==> src/rtl/usb_rx_buffer_writer.sv <==
// Receive-side packer: checks the DATA-packet CRC16, strips the two CRC bytes and writes the
// payload little-endian into 32-bit buffer words, then hands a good packet to the clk24 core.
module usb_rx_buffer_writer #(
    parameter int BUFFER_SIZE = 1024,
    parameter int WORD_AW     = 8
) (
    input  logic               clk48,
    input  logic               rst_n,
    input  logic               rx_packet_start,
    input  logic               rx_byte_valid,
    input  logic [7:0]         rx_byte,
    input  logic               rx_packet_end,
    input  logic               rx_packet_error,
    input  logic               rx_data1,
    input  logic               rx_setup,
    input  logic [3:0]         rx_endpoint,
    input  logic               buffer_owned_by_core,
    output logic               buffer_write_enable,
    output logic [WORD_AW-1:0] buffer_write_address,
    output logic [31:0]        buffer_write_value,
    output logic               got_packet,
    output logic [15:0]        packet_control,
    output logic               dropped_packet,
    output logic [2:0]         dbg_state
);
    localparam int         MAX_PAYLOAD = (BUFFER_SIZE < 1023) ? BUFFER_SIZE : 1023;
    localparam logic [9:0] MAX_LEN     = 10'(MAX_PAYLOAD);
    localparam logic [15:0] CRC_RESIDUE = 16'hB001;

    typedef enum logic [2:0] {
        S_IDLE       = 3'd0,
        S_RECEIVE    = 3'd1,
        S_FLUSH      = 3'd2,
        S_WRITE_HOLD = 3'd3,
        S_HANDOFF    = 3'd4,
        S_DROP       = 3'd5
    } state_t;

    state_t       r_state, w_state_next;
    logic [3:0]   r_ep;
    logic         r_data1, r_setup;
    logic [15:0]  r_crc;
    logic [9:0]   r_count;
    logic [7:0]   r_hb0, r_hb1;
    logic [1:0]   r_hb_cnt;
    logic [31:0]  r_asm;
    logic         r_eop_seen;
    logic         r_we, r_we_first;
    logic [WORD_AW-1:0] r_waddr;
    logic [31:0]  r_wval;
    logic         r_dropped;

    logic         w_in_rx, w_byte_take, w_push_out, w_overflow, w_commit;
    logic         w_wr_full, w_flush, w_start_accept, w_crc_ok, w_drop;
    logic [9:0]   w_count_nxt;
    logic [1:0]   w_hb_cnt_nxt;
    logic [15:0]  w_crc_nxt;

    function automatic logic [15:0] crc_byte(input logic [15:0] c, input logic [7:0] b);
        logic [15:0] x;
        x = c;
        for (int i = 0; i < 8; i++) begin
            if (x[0] ^ b[i]) x = (x >> 1) ^ 16'hA001;
            else             x = x >> 1;
        end
        return x;
    endfunction

    // Two newest bytes are held back as potential CRC; only the byte they push out is payload.
    assign w_in_rx      = (r_state == S_RECEIVE) && !rx_packet_error && !rx_packet_start;
    assign w_byte_take  = w_in_rx && rx_byte_valid;
    assign w_push_out   = w_byte_take && (r_hb_cnt == 2'd2);
    assign w_overflow   = w_push_out && (r_count == MAX_LEN);
    assign w_commit     = w_push_out && !w_overflow;
    assign w_wr_full    = w_commit && (r_count[1:0] == 2'd3);
    assign w_flush      = (r_state == S_FLUSH) && !rx_packet_error;
    assign w_count_nxt  = r_count + {9'd0, w_commit};
    assign w_hb_cnt_nxt = (w_byte_take && (r_hb_cnt != 2'd2)) ? r_hb_cnt + 2'd1 : r_hb_cnt;
    assign w_crc_nxt    = w_byte_take ? crc_byte(r_crc, rx_byte) : r_crc;
    assign w_crc_ok     = (w_hb_cnt_nxt == 2'd2) && (w_crc_nxt == CRC_RESIDUE);
    assign w_start_accept = rx_packet_start &&
                            ((r_state == S_IDLE) || ((r_state == S_RECEIVE) && !rx_packet_error));

    always_ff @(posedge clk48 or negedge rst_n) begin
        if (!rst_n) r_state <= S_IDLE;
        else        r_state <= w_state_next;
    end

    always_comb begin
        w_state_next = r_state;
        w_drop       = 1'b0;
        case (r_state)
            S_IDLE: begin
                if (rx_packet_start) begin
                    w_state_next = buffer_owned_by_core ? S_DROP : S_RECEIVE;
                    w_drop       = buffer_owned_by_core;
                end
            end
            S_RECEIVE: begin
                if (rx_packet_error) begin
                    w_state_next = S_IDLE;
                    w_drop       = 1'b1;
                end else if (rx_packet_start) begin
                    w_state_next = buffer_owned_by_core ? S_DROP : S_RECEIVE;
                    w_drop       = 1'b1;
                end else if (w_overflow) begin
                    w_state_next = S_DROP;
                    w_drop       = 1'b1;
                end else if (rx_packet_end) begin
                    if (w_crc_ok) begin
                        w_state_next = (w_count_nxt[1:0] != 2'd0) ? S_FLUSH : S_WRITE_HOLD;
                    end else begin
                        w_state_next = S_DROP;
                        w_drop       = 1'b1;
                    end
                end
            end
            S_FLUSH: begin
                w_state_next = rx_packet_error ? S_IDLE : S_WRITE_HOLD;
                w_drop       = rx_packet_error;
            end
            S_WRITE_HOLD: begin
                if (rx_packet_error) begin
                    w_state_next = S_IDLE;
                    w_drop       = 1'b1;
                end else if (!r_we_first) begin
                    w_state_next = S_HANDOFF;
                end
            end
            S_HANDOFF: begin
                w_drop = rx_packet_start;
                if (buffer_owned_by_core) w_state_next = S_IDLE;
            end
            S_DROP: begin
                if (r_eop_seen || rx_packet_end || rx_packet_error) w_state_next = S_IDLE;
            end
            default: w_state_next = S_IDLE;
        endcase
    end

    always_ff @(posedge clk48 or negedge rst_n) begin
        if (!rst_n) begin
            r_ep <= '0; r_data1 <= 1'b0; r_setup <= 1'b0;
            r_crc <= '0; r_count <= '0; r_hb0 <= '0; r_hb1 <= '0; r_hb_cnt <= '0;
            r_asm <= '0; r_eop_seen <= 1'b0;
            r_we <= 1'b0; r_we_first <= 1'b0; r_waddr <= '0; r_wval <= '0;
            r_dropped <= 1'b0;
        end else begin
            r_dropped <= w_drop;
            if (w_start_accept) begin
                r_ep       <= rx_endpoint;
                r_data1    <= rx_data1;
                r_setup    <= rx_setup;
                r_crc      <= 16'hFFFF;
                r_count    <= '0;
                r_hb_cnt   <= '0;
                r_hb0      <= '0;
                r_hb1      <= '0;
                r_asm      <= '0;
                r_eop_seen <= 1'b0;
            end else begin
                r_crc    <= w_crc_nxt;
                r_hb_cnt <= w_hb_cnt_nxt;
                r_count  <= w_count_nxt;
                if (w_byte_take) begin
                    r_hb0 <= rx_byte;
                    r_hb1 <= r_hb0;
                end
                if (w_commit) begin
                    if (r_count[1:0] == 2'd3) r_asm <= '0;
                    else                      r_asm[{r_count[1:0], 3'b000} +: 8] <= r_hb1;
                end
                if ((r_state == S_RECEIVE) && rx_packet_end) r_eop_seen <= 1'b1;
            end
            // Strobe runs two clk48 cycles regardless of state so the clk24 side always sees it.
            if (w_wr_full || w_flush) begin
                r_we       <= 1'b1;
                r_we_first <= 1'b1;
                r_waddr    <= r_count[WORD_AW+1:2];
                r_wval     <= w_wr_full ? {r_hb1, r_asm[23:0]} : r_asm;
            end else if (r_we_first) begin
                r_we_first <= 1'b0;
            end else begin
                r_we <= 1'b0;
            end
        end
    end

    // Handshake: got_packet is a level valid held in HANDOFF; buffer_owned_by_core=1 is the
    // acceptance, after which got_packet falls on the next cycle.
    assign got_packet           = (r_state == S_HANDOFF);
    assign packet_control       = {r_setup, r_data1, r_ep, r_count};
    assign buffer_write_enable  = r_we;
    assign buffer_write_address = r_waddr;
    assign buffer_write_value   = r_wval;
    assign dropped_packet       = r_dropped;
    assign dbg_state            = r_state;
endmodule

==> config.mk <==
export PLATFORM = asap7
export DESIGN_NAME = usb_rx_buffer_writer
export DESIGN_NICKNAME = d
export VERILOG_FILES = /design/src/rtl/usb_rx_buffer_writer.sv
export SDC_FILE = /design/constraint.sdc
export NUM_CORES = 1
export LEC_CHECK = 0
export CAP_MARGIN = 20
export CELL_PAD_IN_SITES_DETAIL_PLACEMENT = 1
export CELL_PAD_IN_SITES_GLOBAL_PLACEMENT = 2
export CORE_ASPECT_RATIO = 1.4
export CORE_MARGIN = 1
export CORE_UTILIZATION = 43
export CORNER = TC
export CTS_CLUSTER_DIAMETER = 20
export CTS_CLUSTER_SIZE = 30
export DETAILED_ROUTE_END_ITERATION = 16
export DONT_BUFFER_PORTS = 1
export PLACE_DENSITY_LB_ADDON = 0.08
export SYNTH_ARGS = -nofsm -noshare
export SYNTH_HDL_FRONTEND = slang
export SYNTH_SLANG_ARGS = --single-unit
==> constraint.sdc <==
# times in ps, capacitances in fF
create_clock -name clk48 -period 440 [get_ports clk48]
set_input_delay 44 -clock clk48 [delete_from_list [all_inputs] [get_ports clk48]]
set_output_delay 44 -clock clk48 [all_outputs]
set_load 2 [all_outputs]
==> impl_results.md, run 1 <==
* Status: finished, violations left
* Failing checks: negative hold slack
* CP Max Fanout at 18
* DRT Pass-1 Iters at 4
* Worst r2r src: dbg_state[2]
* CTS sink cnt at 121
* Post-DP HPWL at 1300 µm
* Crit path top cell by count: AND4x1
* Setup CP Type: flip-flop to flip-flop
* Leak at 76.5 nW
* Final cycle utilization of the critical path at 0.947
* Startpoint Class: flip-flop
* Crit path time final at 417 ps
* Hold WS at -10.6 ps
* Least-Margin Pin Slew at 301 ps
* Post-Place Worst Slack at 28.1 ps
* Setup Skew at 5.52 ps
* Clock Latency Late Sink at 85 ps
* Post-Route WL at 1860 µm
* Commonest non-fill, non-tap cells in the layout: DFFASRHQNx1, TIEHIx1, NAND2x1
* Num CTS Buffers at 17
* Synth Register Bits at 121
* GP Congestion at 0.544
* Post-DP Area at 97.2 µm²
* Setup_tns at 0 ps
* Routed len/inst at 2.05 µm
* Slowest-stage cell, CP: DFFASRHQNx1
* Number of global-route vias before repair at 5,773
* Wire length on M3 at 1010 µm
* Largest net degree at the start of global routing at 122
* Max VDD drop at 4100 µV
* Syn Std Cell Area at 89.1 µm²
* DRT antenna net count at 0
* Die H at 19.0 µm
* WP data required at 505 ps
* RSZ-0062 raised after global routing: false
* Area delta synth->final at 18.5%
* R2R depth at 9
* Die Wd at 14.2 µm
* First-pass GRT wire length at 2940 µm
* Wire length on M4 at 128 µm
* Die area at 270 µm²
* Critical path capture point type: flip-flop
* Ant. Diodes at 0
* Critical Path Max Stage Delay at 73 ps
* Worst hold-check path type: input port to async pin
* Worst Path Buf+Inv at 2
* Max clock buf depth at 2
* Worst R2R End: dbg_state[1]
* Slack of the critical path at 23.2 ps
* Vias per cell at 6.40
* Max-cap violations at 0
* Proportion of layout cells with a drive suffix above 1 at 0.289
* Final Cell Area at 106 µm²
* CTS H-tree depth at 4
* GRT Total Usage at 0.0869
* Synth unique cells at 32
* Crit path max-delay family: simple AND/OR/NAND/NOR gates
* Final Slew Violations at 0
* Clk pin slew, worst setup/hold paths at 14 ps
* Hold-fix buffers, CTS at 44
* Grt total ovfl at 0
* DRC viols at 0
* Crit path DAT at 482 ps
* Nets at 790
* Worst reg2reg setup slack at 23 ps
* Row count at 62
* Wire length on M2 at 646 µm
* Setup Fix Bufs, Post-CTS at 0
* First DRT Iteration DRCs at 113
* Top-level I/O count at 83
* Port buffer count at 0
* Final setup viols at 0
* Worst path cell trace: AND2x2 -> AND4x1 -> BUFx3 -> AO31x2 -> INVx1 -> AND5x1 -> AND4x1 -> AND3x1 -> OA21x2
* Syn Area/Cell at 0.149 µm²
* Clock root cell: BUFx4
* Ys Warns at 1
* Peak Freq at 2400 MHz
* Power Dens Cells at 12,200 nW/µm²
* Via Count at 5,802
* Max_slew headroom at 0.0595
* Core area at 202 µm²
* Hold Vio Cnt, Final at 1
* Sequential area share after synthesis at 0.515
* Post-Synthesis Cells at 600
* CTS tree: built
* Starting Density at 0.440
==> state kept, by name, summed over array words and instances (netlist names), 2 cells and up <==
register / cells
buffer_write_address: 8
buffer_write_value: 32
dbg_state: 3
r_asm: 24
r_count: 10
r_crc: 16
r_ep: 4
r_hb0: 8
r_hb1: 8
r_hb_cnt: 2
==> worst max path at each step <==
stage,depth (start not counted),to,start
after floorplan,9,r_count[9],dbg_state[2]
after global placement,9,dbg_state[1],dbg_state[2]
after detailed placement,9,dbg_state[1],dbg_state[2]
after CTS,9,dbg_state[1],dbg_state[2]
after global routing,9,dbg_state[1],dbg_state[2]
final,9,dbg_state[1],dbg_state[2]
==> layer usage <==
layer,vias up,global-route usage,part of all wire
M2,3318,0.175,0.35
M3,243,0.191,0.54
M7,-,0,0
M1,2172,-,-
M4,67,0.0297,0.069
M6,0,0,0.0016
M5,2,0.0267,0.036
==> metrics by stage <==
step / hold slack, ps / total power [W] / std cells / util
after floorplan: 22.8 / 0.000864 / 720 / -
after global placement: 26.0 / 0.000911 / 827 / 0.480
after detailed placement: 25.8 / 0.000916 / 827 / 0.480
after CTS: 0.328 / 0.00130 / 903 / 0.521
after global routing: 0.0109 / 0.00133 / 906 / 0.522
final: -10.6 / 0.00129 / 906 / 0.522
==> cell type report <==
cell class                 count  area, µm²
inverter                      77       3.37
multi-input combinational    365       37.1
clock buffer                  19       3.78
clock inverter                13       1.14
fill                        1351       96.8
tie                          121       5.29
sequential                   121       45.9
timing repair buffer          66       5.48
tap                          124       3.62
==> Yosys cell counts <==
library cell / n / share of area
AND2x2: 21 / 0.021
AND4x1: 4 / 0.0046
OR3x1: 21 / 0.021
OA21x2: 52 / 0.060
AO32x1: 1 / 0.0013
BUFx3: 6 / 0.0059
OAI21x1: 11 / 0.014
DFFASRHQNx1: 121 / 0.51
NAND2x2: 1 / 0.0016
AO21x1: 31 / 0.030
OR5x1: 3 / 0.0039
AND3x1: 38 / 0.037
OR3x2: 1 / 0.0011
BUFx4f: 1 / 0.0013
AND5x1: 3 / 0.0039
AOI211x1: 2 / 0.0039
AND3x2: 1 / 0.0011
AOI21x1: 4 / 0.0052
AO31x2: 2 / 0.0052
OA211x2: 17 / 0.022
NOR2x1: 22 / 0.022
XOR2x2: 2 / 0.0036
BUFx2: 29 / 0.024
INVx1: 77 / 0.038
NOR3x1: 2 / 0.0036
OR2x2: 6 / 0.0059
OAI22x1: 8 / 0.013
XNOR2x2: 24 / 0.043
TIEHIx1: 1 / 0.00049
NAND2x1: 83 / 0.081
OR4x1: 3 / 0.0034
AOI22x1: 2 / 0.0033
==> worst register-to-register path: stages, from the launching register on <==
cell and delay (ps):
DFFASRHQNx1 73, AND2x2 37, AND4x1 52, BUFx3 54, AO31x2 25, INVx1 16, AND5x1 44, AND4x1 46
AND3x1 31, OA21x2 22
==> cell families after synthesis <==
logic type      count (synthesis)  synth area share
other cells                     1          0.000491
flops                         121             0.515
compound gates                130             0.159
buf+inv                       113            0.0687
xor+xnor                       26            0.0468
simple gates                  209             0.211
==> power breakdown <==
group | switching (W) | internal (W) | total (W)
sequential | 0.0000614 | 0.000412 | 0.000473
clock | 0.000150 | 0.000192 | 0.000341
combinational | 0.000252 | 0.000221 | 0.000474
(Power assumes the default switching activity.)
==> inputs of run 2 (changes only) <==
--- a/config.mk
+++ b/config.mk
@@ -8,3 +8,3 @@
 export CAP_MARGIN = 20
-export CELL_PAD_IN_SITES_DETAIL_PLACEMENT = 1
+export CELL_PAD_IN_SITES_DETAIL_PLACEMENT = 0
 export CELL_PAD_IN_SITES_GLOBAL_PLACEMENT = 2
==> constraint.sdc (replaced) <==
# times in ps, capacitances in fF
create_clock -name clk48 -period 440 [get_ports clk48]
set_input_delay 22 -clock clk48 [delete_from_list [all_inputs] [get_ports clk48]]
set_output_delay 22 -clock clk48 [all_outputs]
set_load 2 [all_outputs]
==> impl_results.md, run 2 (synthesized netlist as in run 1, its figures left out) <==
* Status: complete, no violations
* R2R depth at 11 (+2)
* Hold Vio Cnt, Final at 0 (-1)
* Setup Skew at 4.80 ps (-0.713 ps)
* Number of global-route vias before repair at 5,530 (-4.2%)
* Setup_tns at 0 ps (unchanged)
* Min-delay src: rx_byte[3]
* Crit path max-delay family: simple AND/OR/NAND/NOR gates
* GP Congestion at 0.544 (unchanged)
* Worst Path Buf+Inv at 4 (+2)
* Ant. Diodes at 0 (unchanged)
* Vias per cell at 6.24 (-2.6%)
* Setup CP Type: flip-flop to flip-flop
* Die Wd at 14.2 µm (unchanged)
* CTS sink cnt at 121 (unchanged)
* Crit path time final at 410 ps (-6.46 ps)
* First DRT Iteration DRCs at 114 (+0.88%)
* Routed len/inst at 1.90 µm (-7.6%)
* Max FFs per register at 32 (unchanged)
* Critical path capture point type: flip-flop
* Startpoint Class: flip-flop
* DRT antenna net count at 0 (unchanged)
* Crit path top cell by count: BUFx2
* Hold Path End: r_crc[9]
* Commonest non-fill, non-tap cells in the layout: DFFASRHQNx1, TIEHIx1, NAND2x1
* Max VDD drop at 3920 µV (-4.4%)
* RSZ-0062 raised after global routing: false
* Core area at 202 µm² (unchanged)
* WP data required at 509 ps (+4 ps)
* Area delta synth->final at 20.6%
* Worst r2r src: dbg_state[2]
* Grt total ovfl at 0 (unchanged)
* Hold WS at 4.21 ps (+14.8 ps)
* Clock root cell: BUFx4
* Clk pin slew, worst setup/hold paths at 14 ps (about the same)
* Post-Route WL at 1750 µm (-5.9%)
* Max-cap violations at 0 (unchanged)
* Post-DP HPWL at 1230 µm (-5.5%)
* GRT Total Usage at 0.0828 (-0.00408)
* Top-level I/O count at 83 (unchanged)
* Num CTS Buffers at 17 (unchanged)
* Starting Density at 0.440 (unchanged)
* Largest net degree at the start of global routing at 122 (unchanged)
* Clock Latency Late Sink at 84 ps (about the same)
* Worst path cell trace: AND2x2 -> AND4x2 -> BUFx3 -> AO31x2 -> INVx1 -> AND5x1 -> AND4x1 -> AO21x1 -> BUFx2 -> AOI22x1 -> BUFx2
* Via Count at 5,759 (-0.74%)
* Slowest-stage cell, CP: DFFASRHQNx1
* Max clock buf depth at 2 (unchanged)
* Setup Fix Bufs, Post-CTS at 0 (unchanged)
* First-pass GRT wire length at 2800 µm (-4.7%)
* Row count at 62 (unchanged)
* Peak Freq at 2440 MHz (+1.6%)
* Final setup viols at 0 (unchanged)
* Critical Path Max Stage Delay at 71 ps (-2 ps)
* Die H at 19.0 µm (unchanged)
* Die area at 270 µm² (unchanged)
* Leak at 78.7 nW (+2.9%)
* CTS tree: built
* Hold path depth at 4
* Worst reg2reg setup slack at 30 ps (+6 ps)
* CP Max Fanout at 18 (unchanged)
* DRT Pass-1 Iters at 3 (-1)
* Power Dens Cells at 12,100 nW/µm² (-0.81%)
* Nets at 807 (+2.2%)
* Proportion of layout cells with a drive suffix above 1 at 0.305 (+0.0164)
* Worst R2R End: dbg_state[2]
* Final cycle utilization of the critical path at 0.933 (-0.0147)
* CTS H-tree depth at 4 (unchanged)
* Least-Margin Pin Slew at 142 ps (-159 ps)
* Crit path DAT at 479 ps (-3 ps)
* DRC viols at 0 (unchanged)
* Port buffer count at 0 (unchanged)
* Worst hold-check path type: input port to flip-flop
* Max_slew headroom at 0.556 (+0.497)
* Final Slew Violations at 0 (unchanged)
## run 2: report_power, final
group          leakage, nW  internal [W]  switching (W)
clock network         7.17      0.000208       0.000138
logic                 51.8      0.000229       0.000253
registers             19.8      0.000412      0.0000606
total                 78.7      0.000848       0.000451
## run 2: final cells by class
cell class,count,area (µm²)
tie,121,5.29
multi-input combinational,365,37.1
timing repair buffer,83,7.19
tap,124,3.62
inverter,77,3.37
fill,1124,95.0
clock buffer,23,4.30
clock inverter,9,0.744
sequential,121,45.9
## run 2: how the worst max path moves through the flow
stage,start,end,slack (ps),depth (start not counted)
2_1_floorplan,dbg_state[2],r_count[9],59,9
3_3_place_gp,dbg_state[2],dbg_state[1],35,9
3_5_place_dp,dbg_state[1],dbg_state[1],31,9
4_1_cts,dbg_state[2],dbg_state[2],11,11
5_1_grt,dbg_state[2],dbg_state[2],16,11
6_report,dbg_state[2],dbg_state[2],30,11
## run 2: per-layer routing
metal | global-route usage | vias up | routed length (µm)
M4 | 0.0297 | 68 | 140
M7 | 0 | - | 0
M3 | 0.179 | 262 | 941
M6 | 0 | 0 | 0
M1 | - | 2206 | -
M5 | 0.0266 | 0 | 64
M2 | 0.169 | 3223 | 603
## run 2: stage by stage
step	cell area [µm²]	utilization	setup slack [ps]	total power [W]	cells
2_1_floorplan	94.4	-	58.7	0.000864	720
3_3_place_gp	97.2	0.480	34.5	0.000911	827
3_5_place_dp	97.2	0.480	31.2	0.000913	827
4_1_cts	107	0.528	10.6	0.00131	920
5_1_grt	108	0.531	16.0	0.00135	923
6_report	108	0.531	29.7	0.00130	923
## run 2: timing repair
item                                    4_1_cts  5_1_grt
endpoints found under the setup margin        0        1
hold buffers                                 61        2
endpoints found under the hold margin       160       38
## run 2: worst reg2reg max path, delay by kind of cell (launching register included)
family,cells,stage delay (ps)
DFF,1,71
AOI/OAI and AO/OA,3,70
and+or+nand+nor,4,151
buffers and inverters,4,103
==> inputs of run 3 (changes only) <==
ABC_AREA = 1   (was not set)
==> impl_results.md, run 3 <==
* Status: complete, no violations
* Post-DP HPWL at 1200 µm (-2.4%)
* Num CTS Buffers at 17 (unchanged)
* Via Count at 5,595 (-2.8%)
* Synth top area share at 0.527 (+0.0121)
* CTS tree: built
* Comb pwr share at 0.382 (+0.011)
* CTS sink cnt at 121 (unchanged)
* Top cells by area, synth: DFFASRHQNx1, INVx1, NOR2x1
* Die H at 18.8 µm (-1.0%)
* CTS H-tree depth at 4 (unchanged)
* Syn Std Cell Area at 87.1 µm² (-2.3%)
* Commonest cells in the synthesized netlist: INVx1, DFFASRHQNx1, NOR2x1, AO21x1, NAND2x1
* Multi-input logic area at 32.7 µm² (-12%)
* Slowest-stage cell, CP: DFFASRHQNx1
* First-pass GRT wire length at 2690 µm (-3.9%)
* Final Slew Violations at 0 (unchanged)
* Hold Vio Cnt, Final at 0 (unchanged)
* Vias per cell at 5.93 (-5.0%)
* Area of all sequential standard cells at 45.9 µm² (unchanged)
* Setup Skew at 5.02 ps (+0.216 ps)
* Crit path max-delay family: buffers and inverters
* Core area at 201 µm² (-0.89%)
* Clock Latency Late Sink at 83 ps (about the same)
* Largest net degree at the start of global routing at 122 (unchanged)
* Final setup viols at 0 (unchanged)
* Sequential area share after synthesis at 0.527 (+0.0121)
* RSZ-0062 raised after global routing: true
* Commonest non-fill, non-tap cells in the layout: INVx1, DFFASRHQNx1, TIEHIx1
* GP Congestion at 0.533 (-2.2%)
* Post-Route WL at 1680 µm (-3.9%)
* Routed len/inst at 1.78 µm (-6.1%)
* Post-layout util at 0.531 (about the same)
* Sw power at 0.000395 W (-13%)
* WP data required at 503 ps (-5 ps)
* First DRT Iteration DRCs at 131 (+15%)
* Crit path DAT at 489 ps (+10 ps)
* Leak at 73.6 nW (-6.5%)
* Final cycle utilization of the critical path at 0.968 (+0.0358)
* Commonest non-fill, non-tap cell in the layout: INVx1
* Least-Margin Pin Slew at 195 ps (+52.9 ps)
* Top-level I/O count at 83 (unchanged)
* Ant. Diodes at 0 (unchanged)
* CP Max Fanout at 13 (-5)
* Sequential share of power at 0.278 (-0.085)
* Worst path cell trace: INVx2 -> NAND3x1 -> BUFx3 -> INVx1 -> AO21x1 -> AND2x2 -> BUFx3 -> NOR2x1 -> BUFx4f -> AOI22x1 -> BUFx2 -> INVx1
* Synth area leader: DFFASRHQNx1
* Peak Freq at 2350 MHz (-3.7%)
* Fillcell total at 1,123 (-0.089%)
* Syn Area/Cell at 0.144 µm² (-2.8%)
* Die Wd at 14.0 µm (-1.0%)
* Startpoint Class: flip-flop
* DRC viols at 0 (unchanged)
* Row count at 62 (unchanged)
* Proportion of layout cells with a drive suffix above 1 at 0.212 (-0.0932)
* Area delta synth->final at 22.4%
* Top-count cell post-synth: INVx1
* Starting Density at 0.434 (-0.00628)
* Crit path time final at 426 ps (+15.8 ps)
* Sw frac at 0.366 (+0.0186)
* Nets at 829 (+2.7%)
* Max FFs per register at 32 (unchanged)
* Die area at 264 µm² (-2.0%)
* Synth unique cells at 30 (-6.3%)
* Max VDD drop at 3700 µV (-5.7%)
* Clk pin slew, worst setup/hold paths at 14 ps (about the same)
* Worst hold-check path type: input port to flip-flop
* Post-Synthesis Cells at 603 (+0.50%)
* Int Pwr at 0.000684 W (-19%)
* Asr flop ratio synth at 1.00 (unchanged)
* Power Dens Cells at 10,100 nW/µm² (-16%)
* DRT Pass-1 Iters at 4 (+1)
* GRT Total Usage at 0.0810 (-0.00179)
* Worst Path Buf+Inv at 7 (+3)
* Number of global-route vias before repair at 5,306 (-4.1%)
* Total power at 0.00108 W (-17%)
* Max clock buf depth at 2 (unchanged)
* Max-cap violations at 0 (unchanged)
* Clk network pwr share at 0.340 (+0.074)
* Clock root cell: BUFx4
* Max_slew headroom at 0.391 (-0.165)
* Setup CP Type: flip-flop to flip-flop
* Synth Register Bits at 121 (unchanged)
* DRT antenna net count at 0 (unchanged)
* Critical path capture point type: flip-flop
* Ys Warns at 1 (unchanged)
* Critical Path Max Stage Delay at 70 ps (about the same)
* Grt total ovfl at 0 (unchanged)
* Most used DFF post-synth: DFFASRHQNx1
* Port buffer count at 0 (unchanged)
## run 3: cell types whose count changed after synthesis, sizes merged, moves of 23 or more
cell   change
AO21      +23
AO32      +31
INV       +70
NAND2     -49
NOR2      +44
OA21      -42
## run 3: repair_timing
| action | in CTS | in global routing |
|---|---|---|
| hold buffers | 72 | 3 |
| setup buffers | 0 | 7 |
| hold endpoints to repair | 156 | 13 |
| endpoints found under the setup margin | 0 | 18 |
## run 3: area by class of cell
type	count	area share
Sequential cell	121	0.430
Inverter	147	0.0610
Multi-Input combinational cell	309	0.307
Clock buffer	28	0.0482
Tap cell	124	0.0339
Timing Repair Buffer	91	0.0677
Clock inverter	3	0.00246
Tie cell	121	0.0497
## run 3: logic make-up after synthesis
family | Yosys count | synth area share
simple gates | 140 | 0.152
buf+inv | 172 | 0.0974
other cells | 1 | 0.000502
xor+xnor | 22 | 0.0405
compound gates | 147 | 0.183
flops | 121 | 0.527
## run 3: metrics by stage
step | worst slack, ps | std cells | area (µm²) | TNS [ps] | hold slack, ps
final | 13.9 | 944 | 107 | 0 | 5.25
after CTS | 13.9 | 934 | 106 | 0 | 0.285
after global routing | -1.41 | 944 | 107 | -6.02 | 0.263
after detailed placement | 30.2 | 831 | 94.9 | 0 | 3.15
after global placement | 34.6 | 831 | 94.9 | 0 | 3.21
after floorplan | 74.3 | 723 | 92.3 | 0 | 0.837
## run 3: path summary, 6_finish.rpt
kind                               from                    end  slack [ps]  depth (start not counted)
hold reg to reg              r_count[9]             r_count[9]          68                          1
setup reg to reg           dbg_state[0]               r_hb0[2]          14                         12
hold / removal               rx_byte[3]               r_crc[9]           5                          4
max in group asynchronous         rst_n                r_ep[1]         350                          5
min in group asynchronous         rst_n  buffer_write_value[2]          20                          5
setup / recovery           dbg_state[0]               r_hb0[2]          14                         12
## run 3: metal layers
metal / up-vias / track usage / wire (µm)
M6: 0 / 0 / 0
M2: 3134 / 0.161 / 588
M5: 0 / 0.0279 / 59
M7: - / 0 / 0
M3: 209 / 0.173 / 898
M4: 56 / 0.0338 / 134
M1: 2196 / - / -
## run 3: tightest hold or removal path, delay by kind of cell
family | cells | cell delay (ps)
AND/OR/NAND/NOR | 1 | 9
AO/OA/AOI/OAI | 1 | 16
XOR/XNOR | 2 | 54
## run 3: power by group through the flow
| stage | Sequential [W] | Combinational (W) | Clock, W |
|---|---|---|---|
| 4_1_cts | 0.000300 | 0.000410 | 0.000372 |
| 3_5_place_dp | 0.000305 | 0.000363 | 0 |
| 5_1_grt | 0.000302 | 0.000435 | 0.000382 |
| 3_3_place_gp | 0.000305 | 0.000360 | 0 |
| 2_1_floorplan | 0.000301 | 0.000332 | 0 |
| 6_report | 0.000300 | 0.000412 | 0.000367 |
